**src/rtl/vga_pkg.sv**
```systemverilog
// Shared definitions for the VGA CPU register controller.
//   - register addresses on the 2-bit CPU address bus
//   - CTRL bit positions
//   - STATUS read-back layout and a packing helper
package vga_pkg;

  localparam logic [1:0] REG_CTRL   = 2'd0;
  localparam logic [1:0] REG_BGCOL  = 2'd1;
  localparam logic [1:0] REG_FGCOL  = 2'd2;
  localparam logic [1:0] REG_STATUS = 2'd3;

  localparam int CTRL_EN    = 0;  // display enable
  localparam int CTRL_BLINK = 1;  // blink enable
  localparam int CTRL_IMM   = 6;  // commit writes immediately, not at vblank
  localparam int CTRL_IRQ   = 7;  // vblank interrupt enable

  localparam int ST_VSYNC   = 0;
  localparam int ST_BLINK   = 1;
  localparam int ST_VBLANK  = 6;
  localparam int ST_PENDING = 7;

  typedef struct packed {
    logic       pending;
    logic       vblank;
    logic [3:0] rsvd;
    logic       blink;
    logic       vsync;
  } status_t;

  function automatic logic [7:0] status_pack(input logic pending, input logic vblank,
                                             input logic blink, input logic vsync);
    status_t s;
    s = '{pending, vblank, 4'b0, blink, vsync};
    return s;
  endfunction

endpackage

```
**src/rtl/vga_reg_ctrl_if.sv**
```systemverilog
// CPU-side bus of the VGA register controller (8086 style I/O cycle).
//   addr     : register select, stable for the whole strobe
//   _vga_io  : active-low chip select (asynchronous)
//   _wr/_rd  : active-low write/read strobes (asynchronous)
//   data_in  : write data from the CPU
//   data_out : read data to the CPU, qualified by data_oe
//   data_oe  : enable for the external data bus tristate
interface vga_reg_ctrl_if;
  logic [1:0] addr;
  logic       _vga_io;
  logic       _wr;
  logic       _rd;
  logic [7:0] data_in;
  logic [7:0] data_out;
  logic       data_oe;

  modport master (output addr, _vga_io, _wr, _rd, data_in,
                  input  data_out, data_oe);
  modport slave  (input  addr, _vga_io, _wr, _rd, data_in,
                  output data_out, data_oe);
endinterface

```
**src/rtl/vga_strobe_sync.sv**
```systemverilog
// N-stage synchroniser for an active-low asynchronous strobe.
//   clk, reset : video clock, synchronous active-high reset
//   strobe_n   : asynchronous active-low strobe
//   active     : synced level of the strobe (1 = asserted)
//   fell       : one-cycle pulse on the synced falling edge of strobe_n
// A falling edge only counts after a genuine high sample has come through
// the chain since reset, so a strobe already low at reset release gives
// no pulse until it has been released and asserted again.
module vga_strobe_sync #(
  parameter int STAGES = 2
) (
  input  logic clk,
  input  logic reset,
  input  logic strobe_n,
  output logic active,
  output logic fell
);

  logic [STAGES-1:0] sync_q, sync_d;
  // marks which chain stages hold real pin samples rather than reset values
  logic [STAGES-1:0] vld_pipe_q, vld_pipe_d;
  logic              armed_q, armed_d;
  logic              s, v;

  always_comb begin
    sync_d     = {sync_q[STAGES-2:0], strobe_n};
    vld_pipe_d = {vld_pipe_q[STAGES-2:0], 1'b1};
    s          = sync_q[STAGES-1];
    v          = vld_pipe_q[STAGES-1];
    active     = ~s;
    fell       = armed_q & ~s;
    armed_d    = armed_q;
    if (!s)     armed_d = 1'b0;
    else if (v) armed_d = 1'b1;
  end

  always_ff @(posedge clk) begin
    if (reset) begin
      sync_q     <= '1;
      vld_pipe_q <= '0;
      armed_q    <= 1'b0;
    end else begin
      sync_q     <= sync_d;
      vld_pipe_q <= vld_pipe_d;
      armed_q    <= armed_d;
    end
  end

endmodule

```
**src/rtl/vga_reg_ctrl.sv**
```systemverilog
// CPU register controller for the VGA block.
//   clk, reset : video clock, synchronous active-high reset
//   bus        : CPU I/O bus (slave side), strobes asynchronous
//   vblank     : vertical blank, synchronous to clk
//   _char_bg   : 0 = background pixel, 1 = foreground pixel
//   dcol       : registered pixel colour
//   blink      : cursor/attribute blink phase
//   irq        : vblank interrupt, level
// CPU writes land in shadow registers and are copied to the live registers
// at the vblank rising edge (or the cycle after a write in IMMEDIATE mode),
// so the visible frame never changes mid-scan.
module vga_reg_ctrl
  import vga_pkg::*;
#(
  parameter int SYNC_STAGES  = 2,
  parameter int BLINK_FRAMES = 16
) (
  input  logic                 clk,
  input  logic                 reset,
  vga_reg_ctrl_if.slave        bus,
  input  logic                 vblank,
  input  logic                 _char_bg,
  output logic [7:0]           dcol,
  output logic                 blink,
  output logic                 irq
);

  logic wr_n, rd_n;
  logic wr_pulse, rd_active;
  logic wr_active_unused, rd_fell_unused;

  assign wr_n = bus._vga_io | bus._wr;
  assign rd_n = bus._vga_io | bus._rd;

  vga_strobe_sync #(.STAGES(SYNC_STAGES)) u_wr_sync (
    .clk, .reset, .strobe_n(wr_n), .active(wr_active_unused), .fell(wr_pulse)
  );
  vga_strobe_sync #(.STAGES(SYNC_STAGES)) u_rd_sync (
    .clk, .reset, .strobe_n(rd_n), .active(rd_active), .fell(rd_fell_unused)
  );

  logic [7:0] ctrl_sh_q, ctrl_sh_d, bgcol_sh_q, bgcol_sh_d, fgcol_sh_q, fgcol_sh_d;
  logic [7:0] ctrl_q, ctrl_d, bgcol_q, bgcol_d, fgcol_q, fgcol_d;
  logic       pending_q, pending_d, vsync_q, vsync_d, vblank_q, vblank_d;
  logic       imm_q, imm_d, blink_q, blink_d, data_oe_q, data_oe_d;
  logic [7:0] bcnt_q, bcnt_d, dcol_q, dcol_d, data_out_q, data_out_d;
  logic       vblank_rise, shadow_wr, status_clr, commit;
  logic [7:0] rd_data;

  always_comb begin
    vblank_d    = vblank;
    vblank_rise = vblank & ~vblank_q;

    ctrl_sh_d  = ctrl_sh_q;
    bgcol_sh_d = bgcol_sh_q;
    fgcol_sh_d = fgcol_sh_q;
    shadow_wr  = 1'b0;
    status_clr = 1'b0;
    if (wr_pulse) begin
      case (bus.addr)
        REG_CTRL:  begin ctrl_sh_d  = bus.data_in; shadow_wr = 1'b1; end
        REG_BGCOL: begin bgcol_sh_d = bus.data_in; shadow_wr = 1'b1; end
        REG_FGCOL: begin fgcol_sh_d = bus.data_in; shadow_wr = 1'b1; end
        default:   status_clr = bus.data_in[ST_VSYNC];
      endcase
    end

    // IMMEDIATE is judged on the shadow value before this write, so
    // toggling bit6 takes effect under the previous rule.
    imm_d  = shadow_wr & ctrl_sh_q[CTRL_IMM];
    commit = vblank_rise | imm_q;

    // commit takes the post-write shadow, forwarding a same-cycle write
    ctrl_d    = commit ? ctrl_sh_d  : ctrl_q;
    bgcol_d   = commit ? bgcol_sh_d : bgcol_q;
    fgcol_d   = commit ? fgcol_sh_d : fgcol_q;
    pending_d = commit ? 1'b0 : (pending_q | shadow_wr);

    // set wins over a simultaneous write-1-to-clear
    vsync_d = vblank_rise ? 1'b1 : (status_clr ? 1'b0 : vsync_q);

    bcnt_d  = bcnt_q;
    blink_d = blink_q;
    if (!ctrl_q[CTRL_BLINK]) begin
      bcnt_d  = 8'd0;
      blink_d = 1'b0;
    end else if (vblank_rise) begin
      if (bcnt_q == 8'(BLINK_FRAMES - 1)) begin
        bcnt_d  = 8'd0;
        blink_d = ~blink_q;
      end else begin
        bcnt_d = bcnt_q + 8'd1;
      end
    end

    dcol_d = ctrl_q[CTRL_EN] ? (_char_bg ? fgcol_q : bgcol_q) : 8'h00;

    case (bus.addr)
      REG_CTRL:  rd_data = ctrl_q;
      REG_BGCOL: rd_data = bgcol_q;
      REG_FGCOL: rd_data = fgcol_q;
      default:   rd_data = status_pack(pending_q, vblank, blink_q, vsync_q);
    endcase
    data_oe_d  = rd_active;
    data_out_d = rd_active ? rd_data : data_out_q;
  end

  always_ff @(posedge clk) begin
    if (reset) begin
      ctrl_sh_q  <= '0;  bgcol_sh_q <= '0;  fgcol_sh_q <= '0;
      ctrl_q     <= '0;  bgcol_q    <= '0;  fgcol_q    <= '0;
      pending_q  <= 1'b0; vsync_q   <= 1'b0; vblank_q  <= 1'b0;
      imm_q      <= 1'b0; blink_q   <= 1'b0; data_oe_q <= 1'b0;
      bcnt_q     <= '0;  dcol_q     <= '0;  data_out_q <= '0;
    end else begin
      ctrl_sh_q  <= ctrl_sh_d;  bgcol_sh_q <= bgcol_sh_d;  fgcol_sh_q <= fgcol_sh_d;
      ctrl_q     <= ctrl_d;     bgcol_q    <= bgcol_d;     fgcol_q    <= fgcol_d;
      pending_q  <= pending_d;  vsync_q    <= vsync_d;     vblank_q   <= vblank_d;
      imm_q      <= imm_d;      blink_q    <= blink_d;     data_oe_q  <= data_oe_d;
      bcnt_q     <= bcnt_d;     dcol_q     <= dcol_d;      data_out_q <= data_out_d;
    end
  end

  assign bus.data_out = data_out_q;
  assign bus.data_oe  = data_oe_q;
  assign dcol         = dcol_q;
  assign blink        = blink_q;
  assign irq          = vsync_q & ctrl_q[CTRL_IRQ];

endmodule
```
**src/flat_wrapper.sv**
```systemverilog
// flat-port wrapper written by rule: the top's interface ports become plain ports
module vga_reg_ctrl_flat import vga_pkg::*;
#(
  parameter int SYNC_STAGES  = 2,
  parameter int BLINK_FRAMES = 16
)
  (clk, reset, vblank, _char_bg, dcol, blink, irq, bus_addr, bus__vga_io, bus__wr, bus__rd, bus_data_in, bus_data_out, bus_data_oe);
  vga_reg_ctrl_if bus_i ();
  input  logic clk;
  input  logic reset;
  input  logic vblank;
  input  logic _char_bg;
  output logic [7:0] dcol;
  output logic blink;
  output logic irq;
  input wire logic [$bits(bus_i.addr)-1:0] bus_addr;
  input wire logic [$bits(bus_i._vga_io)-1:0] bus__vga_io;
  input wire logic [$bits(bus_i._wr)-1:0] bus__wr;
  input wire logic [$bits(bus_i._rd)-1:0] bus__rd;
  input wire logic [$bits(bus_i.data_in)-1:0] bus_data_in;
  output wire logic [$bits(bus_i.data_out)-1:0] bus_data_out;
  output wire logic [$bits(bus_i.data_oe)-1:0] bus_data_oe;
  assign bus_i.addr = bus_addr;
  assign bus_i._vga_io = bus__vga_io;
  assign bus_i._wr = bus__wr;
  assign bus_i._rd = bus__rd;
  assign bus_i.data_in = bus_data_in;
  assign bus_data_out = bus_i.data_out;
  assign bus_data_oe = bus_i.data_oe;
  vga_reg_ctrl #(.SYNC_STAGES(SYNC_STAGES), .BLINK_FRAMES(BLINK_FRAMES)) u_core (.clk(clk), .reset(reset), .bus(bus_i), .vblank(vblank), ._char_bg(_char_bg), .dcol(dcol), .blink(blink), .irq(irq));
endmodule
```
**config.mk**
```make
export PLATFORM = ihp-sg13g2
export DESIGN_NAME = vga_reg_ctrl_flat
export DESIGN_NICKNAME = d
export VERILOG_FILES = /design/src/rtl/vga_pkg.sv /design/src/rtl/vga_reg_ctrl_if.sv /design/src/rtl/vga_strobe_sync.sv /design/src/rtl/vga_reg_ctrl.sv /design/src/flat_wrapper.sv
export SDC_FILE = /design/constraint.sdc
export NUM_CORES = 1
export LEC_CHECK = 0
export BUFFER_PORTS_ARGS = -buffer_cell sg13g2_buf_2
export CAP_MARGIN = 0
export CELL_PAD_IN_SITES_DETAIL_PLACEMENT = 1
export CELL_PAD_IN_SITES_GLOBAL_PLACEMENT = 1
export CORE_MARGIN = 17
export CORE_UTILIZATION = 52
export CTS_BUF_LIST = sg13g2_buf_16
export DETAILED_ROUTE_END_ITERATION = 16
export PLACE_DENSITY = 0.84
export REMOVE_ABC_BUFFERS = 1
export SLEW_MARGIN = 20
export SYNTH_ARGS = -nofsm -noshare
export SYNTH_HDL_FRONTEND = slang
export SYNTH_SLANG_ARGS = --single-unit
```
**constraint.sdc**
```tcl
create_clock -name clk -period 2.1 [get_ports clk]
set_input_delay 0.42 -clock clk [delete_from_list [all_inputs] [get_ports clk]]
set_output_delay 0.42 -clock clk [all_outputs]
set_load 0.01 [all_outputs]
```
# Yosys cells after proc, flatten, opt, wreduce, memory -nomap -nowiden
# Cells that the tools add are included.
[totals] reg_bits=85 inputBits=17 out_inout_bits=19 elab_cells=62
[op_classes] add_sub_neg=1 n_eq_ne=3 muxes=16 bitwise_logic=14 n_reduce_logical=8
[op_table] op="$mux W8" count=8
[op_table] op="$pmux W8 S3" count=1
[op_table] op="$add A8 B1 Y8 const B" count=1
[op_table] op="$eq A8 B4 Y1 const B" count=1
[op_table] op="$reduce_or A2 Y1" count=4
[op_table] op="$mux W1" count=7
[op_table] op="$not A1 Y1" count=6
[op_table] op="$and A1 B1 Y1" count=4
[op_table] op="$or A1 B1 Y1" count=4
[op_table] op="$reduce_or A3 Y1" count=1
[op_table] op="$eq A2 B1 Y1 const B" count=1
[op_table] op="$eq A2 B2 Y1 const B" count=1
[op_table] op="$logic_not A2 Y1" count=1
[op_table] op="$reduce_and A2 Y1" count=1
[op_table] op="$reduce_bool A2 Y1" count=1

# Depth between registers and ports, before layout
# Gate-level depths: netlist (run 1).
[depth] depth_word=6 ltp_mapped=7 ltp_nobuf=4

# Hierarchy
# A second synthesis (run 1) with hierarchy kept.
[unflattened] hier_cells=365 hier_area_um2=7157.8
[by_module_without_submodules] module="vga_reg_ctrl" n_inst=1 cells_per_inst=337 area_per_inst_um2=6501.0 seq_area_each_um2=3821.1
[by_module_without_submodules] module="vga_strobe_sync" n_inst=2 cells_per_inst=14 area_per_inst_um2=328.4 seq_area_each_um2=244.9

# Worst setup path after synthesis (run 1)
# Ideal clock, no wire load.
[synth_path] path_type="input port to flip-flop" startpoint="in bus_addr[1]" endpoint="reg u_core.ctrl_q[6]" setup_time_ns=0.127 arrival_time_ns=1.058 t_required_ns=1.973 setup_slack_ns=0.915 path_stages=7 n_path_buf=3 cell_sequence="buf_8 > or2_1 > buf_4 > or2_1 > buf_4 > mux2_1 > a21oi_2"
[synth_via] elab_chain_len=3
[synth_rtl] item="from (decl)" line="flat_wrapper.sv:16" rtl="input wire logic [$bits(bus_i.addr)-1:0] bus_addr;"
[synth_rtl] item="$logic_not A2 Y1" line="vga_reg_ctrl.sv:60" rtl="case (bus.addr)"
[synth_rtl] item="$mux W8" line="vga_reg_ctrl.sv:60"
[synth_rtl] item="$mux W8" line="vga_reg_ctrl.sv:59" rtl="if (wr_pulse) begin"
[synth_rtl] item="to (signal assigned)" line="vga_reg_ctrl.sv:117" rtl="ctrl_q <= ctrl_d; bgcol_q <= bgcol_d; fgcol_q <= fgcol_d;"
[synth_rtl] item="to (decl)" line="vga_reg_ctrl.sv:43" rtl="logic [7:0] ctrl_q, ctrl_d, bgcol_q, bgcol_d, fgcol_q, fgcol_d;"
# Every way passes these cells.
# A chain may end at the register's enable or synchronous reset.

# Final worst setup path (run 1)
[layout_path] startpoint="reg u_core.u_wr_sync.armed_q" endpoint="reg u_core.bgcol_q[0]"
[layout_via] elab_chain_len=2
[layout_rtl] item="from (decl)" line="vga_strobe_sync.sv:22" rtl="logic armed_q, armed_d;"
[layout_rtl] item="from (signal assigned)" line="vga_strobe_sync.sv:45" rtl="armed_q <= armed_d;"
[layout_rtl] item="$and A1 B1 Y1" line="vga_strobe_sync.sv:31" rtl="fell = armed_q & ~s;"
[layout_rtl] item="$mux W8" line="vga_reg_ctrl.sv:59"
[layout_rtl] item="to (signal assigned)" line="vga_reg_ctrl.sv:117"
[layout_rtl] item="to (decl)" line="vga_reg_ctrl.sv:43"
# Every way passes these cells.

==> impl_metrics.tcl, run 1 <==
set metrics [dict create \
    max_cap_violations 0 \
    synthesis.area_mm2 0.00679 \
    ctsRootBufferMaster "sg13g2_buf_16" \
    dieHeight_um 148 \
    die_x_um 148 \
    fillers 758 \
    worst_endpoint_required_time_ns 2.17 \
    number_of_antenna_violations_at_the_first_check_in_global_routing 0 \
    report.final.hold_viol_count 0 \
    rsz0062_at_grt "no" \
    layout.cell_area.non_filler_mm2 0.00853 \
    timing.final.crit_share_pct 76.5 \
    floorplan.rows 29 \
    yosysSeqAreaShare_pct 61.3 \
    setup-violations-final 0 \
    power_per_cell_area_mw_per_mm2 483 \
    worst-endpoint-arrival_ns 1.68 \
    grt_util_all_layers_pct 9.46 \
    synth.lib_cells_used.distinct 28 \
    criticalPathCategory "reg -> reg" \
    metal3_length_mm 5.77 \
    hold_buffers 0 \
    ys_dominant_reg_cell "sg13g2_dfrbpq_1" \
    core-area_mm2 0.0125 \
    fin_skew_ns 0.00446 \
    start_kind "flip-flop" \
    nets 517 \
    drt-total-wl_mm 14.4 \
    vias_per_cell 5.86 \
    cpLargestDelayFamily "simple AND/OR/NAND/NOR gates" \
    top_area_cells_in_the_synthesized_netlist "sg13g2_dfrbpq_1, sg13g2_a21oi_1, sg13g2_nor2_1, sg13g2_o21ai_1, sg13g2_mux2_1" \
    numClockSinks 85 \
    route.metal4.wl_um 669 \
    crit_path_end_kind "flip-flop" \
    cpPeakStageDelay_ns 0.64 \
    synth-seq-cells 85 \
    design.die.area_mm2 0.0220 \
    start_util_pct 54.4 \
    detail_route.drc_violations 0 \
    synth.avg_cell_area_um2 18.9 \
    status "finished with violations" \
    worstHoldPathType "reg -> reg" \
    clk_path_buf_depth 2 \
    grt_pass1_wl_mm 22.8 \
    route.vias.total 2984 \
    tritoncts "built" \
    wl_per_cell_um 28.3 \
    tns_ns 0 \
    post-route-min-period_ns 1.61 \
    grt_pass1_vias 3206 \
    postRouteAntennaNets 0 \
    postCtsSetupBuffers 0 \
    post_synth_most_frequent_cells "sg13g2_dfrbpq_1, sg13g2_a21oi_1, sg13g2_nor2_1" \
    io_pins 36 \
    slew_viols_final 0 \
    drt_iter0_drc 161 \
    violations "fanout limit" \
    synthDominantCellAreaShare_pct 61.3 \
    cts_htree_levels 4 \
    slew_headroom_pct 72.2 \
    worst-path-max-fanout 8 \
    cts_buffers 17 \
    taps 0 \
    number_of_max_fanout_violations_in_the_final_report 1 \
    port_buffers 35 \
    global_route_congestion_overflow_total 0 \
    metal2_length_mm 7.95 \
    power.leakage_nw 245 \
    critical_path.slowest_cell "sg13g2_nand3_1" \
    synth_area_leader_cell "sg13g2_dfrbpq_1" \
    area_growth_pct 25.7 \
    synthCells 359 \
    timing.critical_path.buf_inv 0 \
    timing_worst_slew_pin_value_ns 0.698 \
    timing.critical_path.cells "nor2b_1 > nand3_1 > mux2_1 > a21oi_1" \
    synth_most_common_cell "sg13g2_dfrbpq_1" \
    post_cts_resize_count 0 \
    insertion_delay_ns 0.21 \
    share_of_post_route_cells_with_drive_strength_above_1_pct 11.0 \
    synthesis.yosys.warnings 1 \
    grt_start_max_net_pins 17 \
    dp_hpwl_mm 9.89 \
    placement.cell_area_mm2 0.00770 \
    drt_pre_antenna_iters 4 \
    fmaxAchievable_mhz 622 \
    max-vdd-ir-drop_uv 7100 \
    number_of_antenna_repair_diodes 0 \
    clk_pin_slew_worst_paths_ns 0.03 \
    gp_routability_congestion 0.469 \
]
==> power by group <==
group / switching [W] / internal, W
logic: 0.0000997 / 0.0000531
clock network: 0.000526 / 0.00118
registers: 0.0000227 / 0.00223
==> flip-flops by register name, indices dropped and copies added, names as in the netlist, 2 cells and up <==
signal                       flops
u_core.bus.data_out              8
u_core.fgcol_q                   8
u_core.bgcol_sh_q                8
u_core.ctrl_q                    8
u_core.bgcol_q                   8
u_core.u_wr_sync.sync_q          2
u_core.u_wr_sync.vld_pipe_q      2
u_core.u_rd_sync.sync_q          2
u_core.ctrl_sh_q                 8
u_core.dcol                      8
u_core.bcnt_q                    8
u_core.fgcol_sh_q                8
==> per-layer routing <==
metal   track usage [%]  vias to the layer above  part of all wire, %
Metal1                -                     1494                    -
Metal2             25.7                     1394                   55
Metal3             13.1                       92                   40
Metal4            0.586                        4                  4.6
Metal5                0                        -                 0.25
==> layout make-up <==
| type | count | area [µm²] | area share, % |
|---|---|---|---|
| sequential | 85 | 4160 | 48.8 |
| tie | 85 | 617 | 7.23 |
| clock buffer | 17 | 771 | 9.03 |
| multi-input combinational | 229 | 2300 | 27.0 |
| inverter | 22 | 120 | 1.40 |
| clock inverter | 11 | 59.9 | 0.702 |
| timing repair buffer | 60 | 503 | 5.89 |
==> metrics by stage <==
step	power [W]	worst slack [ns]	std cells	util [%]	hold slack, ns
after floorplan	0.00234	0.455	421	-	0.243
after global placement	0.00241	0.493	481	61.8	0.251
after detailed placement	0.00241	0.450	481	61.8	0.252
after CTS	0.00413	0.479	509	68.4	0.260
after global routing	0.00421	0.405	509	68.4	0.266
final	0.00412	0.493	509	68.4	0.256
==> final timing paths <==
| path | startpoint | end | slack (ns) | cells after the start |
|---|---|---|---|---|
| setup / recovery | u_core.u_wr_sync.armed_q | u_core.bgcol_q[0] | 0.49 | 4 |
| hold / removal | u_core.u_wr_sync.vld_pipe_q[0] | u_core.u_wr_sync.vld_pipe_q[1] | 0.26 | 1 |
| hold reg to reg | u_core.u_wr_sync.vld_pipe_q[0] | u_core.u_wr_sync.vld_pipe_q[1] | 0.26 | 1 |
| setup reg to reg | u_core.u_wr_sync.armed_q | u_core.bgcol_q[0] | 0.49 | 4 |
==> worst register-to-register path: cells and delay by family (launching register included) <==
kind            cells  stage delay (ns)
simple gates        2             0.89
compound gates      1             0.11
flops               1             0.19
mux                 1             0.28
==> cell usage in the layout, fill, tap and decap left out, drive strengths merged, types with 13 or more instances in the layout <==
master	Yosys	layout
dfrbpq	85	85
tiehi	1	85
buf	22	77
a21oi	48	48
nor2	39	39
inv	22	33
o21ai	29	29
nor3	24	24
nand2	21	21
nand2b	14	14
mux2	13	13
==> cell families after synthesis <==
kind of cell / count (synthesis) / synth area share (%)
compound gates: 81 / 11.2
xor+xnor: 9 / 1.92
buf+inv: 44 / 4.68
flops: 85 / 61.3
mux: 17 / 5.72
other cells: 1 / 0.107
simple gates: 122 / 15.0
Power figures use the tool's default switching activity.
==> inputs of run 2 (changes only) <==
Settings changed: CORE_UTILIZATION 52 to 43, PLACE_DENSITY 0.84 to 0.74.
Clock period 2.1 ns to 1.45 ns, I/O delays scaled along.
==> run 2 against run 1 <==
Effect of this change:
- the run still ends with fanout limit unresolved
- design area is 1.2% higher
- register-to-register slack worse by 0.22 ns
- worst setup slack worse by 0.22 ns
- sequential power is 45% higher
- die area is 16% higher
- global-route usage is 2.1 points lower
- total power is 44% higher
- cell count is 2.2% higher
- non-clock buffer count is 11 higher
- clock power is 44% higher
- clock skew is 0.0028 ns higher
- first-iteration DRC count is 47% lower
- critical path type unchanged
- largest power group unchanged
==> impl_metrics.tcl, run 2 (same netlist as run 1, synthesis figures left out) <==
set metrics [dict create \
    status "finished with violations" \
    violations "fanout limit" \
    grt_start_max_net_pins 17 \
    power_per_cell_area_mw_per_mm2 688 \
    taps 0 \
    number_of_max_fanout_violations_in_the_final_report 1 \
    worstHoldPathType "in -> reg" \
    regArea_mm2 0.00416 \
    tritoncts "built" \
    timing.final.crit_share_pct 81.4 \
    tns_ns 0 \
    wl_per_cell_um 25.0 \
    floorplan.rows 32 \
    criticalPathCategory "reg -> reg" \
    place.detailed.instances 492 \
    dp_hpwl_mm 9.80 \
    detail_route.drc_violations 0 \
    area_growth_pct 27.2 \
    cts_htree_levels 4 \
    share_of_post_route_cells_with_drive_strength_above_1_pct 11.5 \
    fmaxAchievable_mhz 847 \
    worst-path-max-fanout 6 \
    final_cell_mix "sg13g2_dfrbpq_1, sg13g2_tiehi, sg13g2_a21oi_1" \
    critical_path.slowest_cell "sg13g2_nor2b_1" \
    grt_util_all_layers_pct 7.35 \
    worst-endpoint-arrival_ns 1.26 \
    clk_path_buf_depth 2 \
    global_route_congestion_overflow_total 0 \
    setup-violations-final 0 \
    design.die.area_mm2 0.0255 \
    die_x_um 160 \
    start_kind "flip-flop" \
    max-vdd-ir-drop_uv 10300 \
    gp_routability_congestion 0.477 \
    fin_skew_ns 0.00727 \
    cts_buffers 17 \
    grt_pass1_vias 3014 \
    slew_viols_final 0 \
    worst_endpoint_required_time_ns 1.53 \
    number_of_antenna_violations_at_the_first_check_in_global_routing 0 \
    dieHeight_um 160 \
    vias_per_cell 5.36 \
    crit_path_end_kind "flip-flop" \
    report.final.hold_viol_count 0 \
    postCtsSetupBuffers 0 \
    total_area_of_multi_input_combinational_cells_mm2 0.00230 \
    ctsRootBufferMaster "sg13g2_buf_16" \
    nets 528 \
    post-route-min-period_ns 1.18 \
    rsz0062_at_grt "no" \
    post_cts_resize_count 0 \
    drt-total-wl_mm 13.0 \
    slew_headroom_pct 88.5 \
    start_util_pct 44.8 \
    report.power.total_w 0.00594 \
    insertion_delay_ns 0.22 \
    drt_pre_antenna_iters 4 \
    finish.cell_count_without_fillers 520 \
    hold_buffers 0 \
    port_buffers 35 \
    core-area_mm2 0.0152 \
    grt_pass1_wl_mm 20.8 \
    max_cap_violations 0 \
    clk_pin_slew_worst_paths_ns 0.02 \
    io_pins 36 \
    drt_iter0_drc 86 \
    postRouteAntennaNets 0 \
    timing.critical_path.cells "nor2b_1 > nand3_1 > buf_2 > mux2_1 > a21oi_1" \
    fillers 995 \
    power.leakage_nw 404 \
    cpPeakStageDelay_ns 0.23 \
    route.vias.total 2786 \
    number_of_antenna_repair_diodes 0 \
    timing_worst_slew_pin_value_ns 0.288 \
    numClockSinks 85 \
]
[run 2: worst paths after layout]
| path | from | cells past startpoint | endpoint | slack (ns) |
|---|---|---|---|---|
| setup / recovery | u_core.u_wr_sync.armed_q | 5 | u_core.bgcol_q[5] | 0.27 |
| hold / removal | bus__rd | 2 | u_core.u_rd_sync.sync_q[0] | 0.24 |
| setup reg to reg | u_core.u_wr_sync.armed_q | 5 | u_core.bgcol_q[5] | 0.27 |
| hold reg to reg | u_core.u_wr_sync.vld_pipe_q[0] | 1 | u_core.u_wr_sync.vld_pipe_q[1] | 0.26 |
[run 2: layout make-up]
class / count / share of cell area (%)
clock buffer: 17 / 8.93
clock inverter: 11 / 0.693
inverter: 22 / 1.39
multi-input combinational: 229 / 26.6
sequential: 85 / 48.2
tie: 85 / 7.14
timing repair buffer: 71 / 7.00
[run 2: critical path: cells and delay by family (launching register included)]
family / cells / cell delay (ns)
buf+inv: 1 / 0.19
compound gates: 1 / 0.09
simple gates: 2 / 0.42
mux: 1 / 0.16
flops: 1 / 0.19
[run 2: per-stage QoR]
stage               utilization [%]  hold slack (ns)  setup slack, ns  cell area, µm²
finish                         57.0            0.243            0.269            8640
detailed placement             51.5            0.253            0.183            7810
CTS                            57.0            0.234            0.256            8640
global route                   57.0            0.242            0.168            8640
floorplan                         -            0.243          -0.0651            7200
global placement               51.5            0.250            0.239            7810
[run 2: where the power goes]
| group | internal [W] | switching (W) |
|---|---|---|
| sequential | 0.00324 | 0.0000289 |
| clock | 0.00171 | 0.000746 |
| combinational | 0.0000838 | 0.000137 |
[run 2: metal layers]
metal / wire [µm] / track usage, % / vias up
Metal5: 0 / 0 / -
Metal4: 111 / 0 / 0
Metal3: 5890 / 11.8 / 23
Metal2: 7020 / 18.4 / 1249
Metal1: - / - / 1514
==> inputs of run 3 (changes only) <==
Settings changed: CORE_UTILIZATION 43 to 48, PLACE_DENSITY 0.74 to 0.78.
Clock period 1.45 ns to 1.2 ns, I/O delays scaled along.
==> run 3 against run 2 <==
Effect of this change:
- the run still ends with fanout limit unresolved
- via count up 3.3%
- sequential share of layout area down 0.17 points
- first-iteration DRC count up 44%
- critical path type unchanged
==> impl_metrics.tcl, run 3 (same netlist as run 1, synthesis figures left out) <==
set metrics [dict create \
    status "finished with violations" \
    violations "fanout limit" \
    floorplan.rows 30 \
    taps 0 \
    drt_pre_antenna_iters 4 \
    worst-endpoint-arrival_ns 1.17 \
    die_x_um 153 \
    start_util_pct 50.5 \
    post_cts_resize_count 0 \
    number_of_max_fanout_violations_in_the_final_report 1 \
    power.leakage_nw 297 \
    regToRegSetupSlack_ns 0.12 \
    grt_util_all_layers_pct 8.31 \
    dpl_worst_slack_ns 0.0609 \
    postCtsSetupBuffers 0 \
    report.final.hold_viol_count 0 \
    dp_hpwl_mm 10.0 \
    worstReg2RegEnd "u_core.fgcol_q[1]" \
    postRouteAntennaNets 0 \
    switchingPower_w 0.00113 \
    insertion_delay_ns 0.22 \
    clk_path_buf_depth 2 \
    timing.final.ws_setup_ns 0.115 \
    design.die.area_mm2 0.0234 \
    comb_power_share_pct 3.8 \
    drt_iter0_drc 124 \
    grt_pass1_vias 3171 \
    cts_htree_levels 4 \
    tritoncts "built" \
    cp-startpoint "u_core.u_wr_sync.armed_q" \
    hold_buffers 0 \
    r2r.worst_path.cells 5 \
    number_of_antenna_repair_diodes 0 \
    numClockSinks 85 \
    number_of_antenna_violations_at_the_first_check_in_global_routing 0 \
    fmaxAchievable_mhz 922 \
    route.vias.total 2879 \
    detail_route.drc_violations 0 \
    max_cap_violations 0 \
    drt-total-wl_mm 13.7 \
    dieHeight_um 153 \
    timing_worst_slew_pin_value_ns 0.249 \
    nets 531 \
    worst_hold_path_depth 2 \
    worst_hold_endpoint "u_core.u_wr_sync.sync_q[0]" \
    grt_pass1_wl_mm 21.8 \
    slew_headroom_pct 90.1 \
    port_buffers 35 \
    global_route_congestion_overflow_total 0 \
    final_cell_mix "sg13g2_dfrbpq_1, sg13g2_tiehi, sg13g2_a21oi_1" \
    worstHoldPathType "in -> reg" \
    fin_skew_ns 0.00636 \
    post-route-min-period_ns 1.08 \
    start_kind "flip-flop" \
    power.share.clock_pct 41.5 \
    place.detailed.instances 495 \
    reg2reg_from "u_core.u_wr_sync.armed_q" \
    area_growth_pct 27.7 \
    max-vdd-ir-drop_uv 8050 \
    hp-start "bus__wr" \
    io_pins 36 \
    clk_pin_slew_worst_paths_ns 0.03 \
    gp_routability_congestion 0.477 \
    share_of_post_route_cells_with_drive_strength_above_1_pct 12.2 \
    criticalPathCategory "reg -> reg" \
    crit_path_end_kind "flip-flop" \
    ctsRootBufferMaster "sg13g2_buf_16" \
    worst_endpoint_required_time_ns 1.29 \
    worst-path-max-fanout 8 \
    sw_frac_of_total_pct 15.7 \
    finish.cell_count_without_fillers 523 \
    vias_per_cell 5.50 \
    cts_buffers 17 \
    setup-violations-final 0 \
    seq_power_share_pct 54.7 \
    power_per_cell_area_mw_per_mm2 833 \
    timing.final.crit_share_pct 90.4 \
    rsz0062_at_grt "no" \
    slew_viols_final 0 \
    wl_per_cell_um 26.1 \
    grt_start_max_net_pins 17 \
    cell_internal_power_w 0.00608 \
    core-area_mm2 0.0134 \
]
run 3: changes by cell type in the layout (fill, tap and decap cells not counted):
cell          before  now
sg13g2_buf_1      30   29
sg13g2_buf_4       0    3
sg13g2_buf_8       1    0
sg13g2_buf_2      40   42
run 3: metrics by stage:
step	hold slack (ns)	TNS (ns)	instance area [µm²]	total power (W)	util [%]
5_1_grt	0.182	0	8670	0.00739	64.5
2_1_floorplan	0.243	-5.80	7200	0.00410	-
3_5_place_dp	0.253	0	7840	0.00424	58.3
4_1_cts	0.184	0	8670	0.00725	64.5
3_3_place_gp	0.251	0	7840	0.00423	58.3
6_report	0.189	0	8670	0.00722	64.5
run 3: worst max path at each step:
| stage | cells past startpoint | end |
|---|---|---|
| 5_1_grt | 6 | u_core.bgcol_q[3] |
| 2_1_floorplan | 4 | u_core.ctrl_q[6] |
| 4_1_cts | 5 | u_core.fgcol_q[1] |
| 6_report | 5 | u_core.fgcol_q[1] |
| 3_5_place_dp | 5 | u_core.fgcol_q[1] |
| 3_3_place_gp | 5 | u_core.fgcol_q[1] |
run 3: critical path: stages (launching register included):
cell and delay (ns):
sg13g2_dfrbpq_1 0.19, sg13g2_nor2b_1 0.14, sg13g2_buf_1 0.12, sg13g2_nand2_2 0.19, sg13g2_a21oi_1 0.22, sg13g2_a21oi_1 0.10
run 3: final cells by class:
cell class,instances,area [µm²]
Multi-Input combinational cell,229,2300
Timing Repair Buffer,74,635
Fill cell,847,4780
Clock buffer,17,771
Inverter,22,120
Sequential cell,85,4160
Tie cell,85,617
Clock inverter,11,59.9
run 3: metal layers:
metal / GRT usage, % / wire (µm)
Metal5: 0 / 58
Metal2: 21.3 / 7480
Metal4: 0 / 157
Metal3: 12.9 / 5970
run 3: power by group through the flow:
stage | logic (W) | clock network [W] | registers [W]
detailed placement | 0.000263 | 0 | 0.00398
finish | 0.000273 | 0.00299 | 0.00395
floorplan | 0.000140 | 0 | 0.00396
CTS | 0.000267 | 0.00303 | 0.00395
global route | 0.000306 | 0.00313 | 0.00395
global placement | 0.000256 | 0 | 0.00398
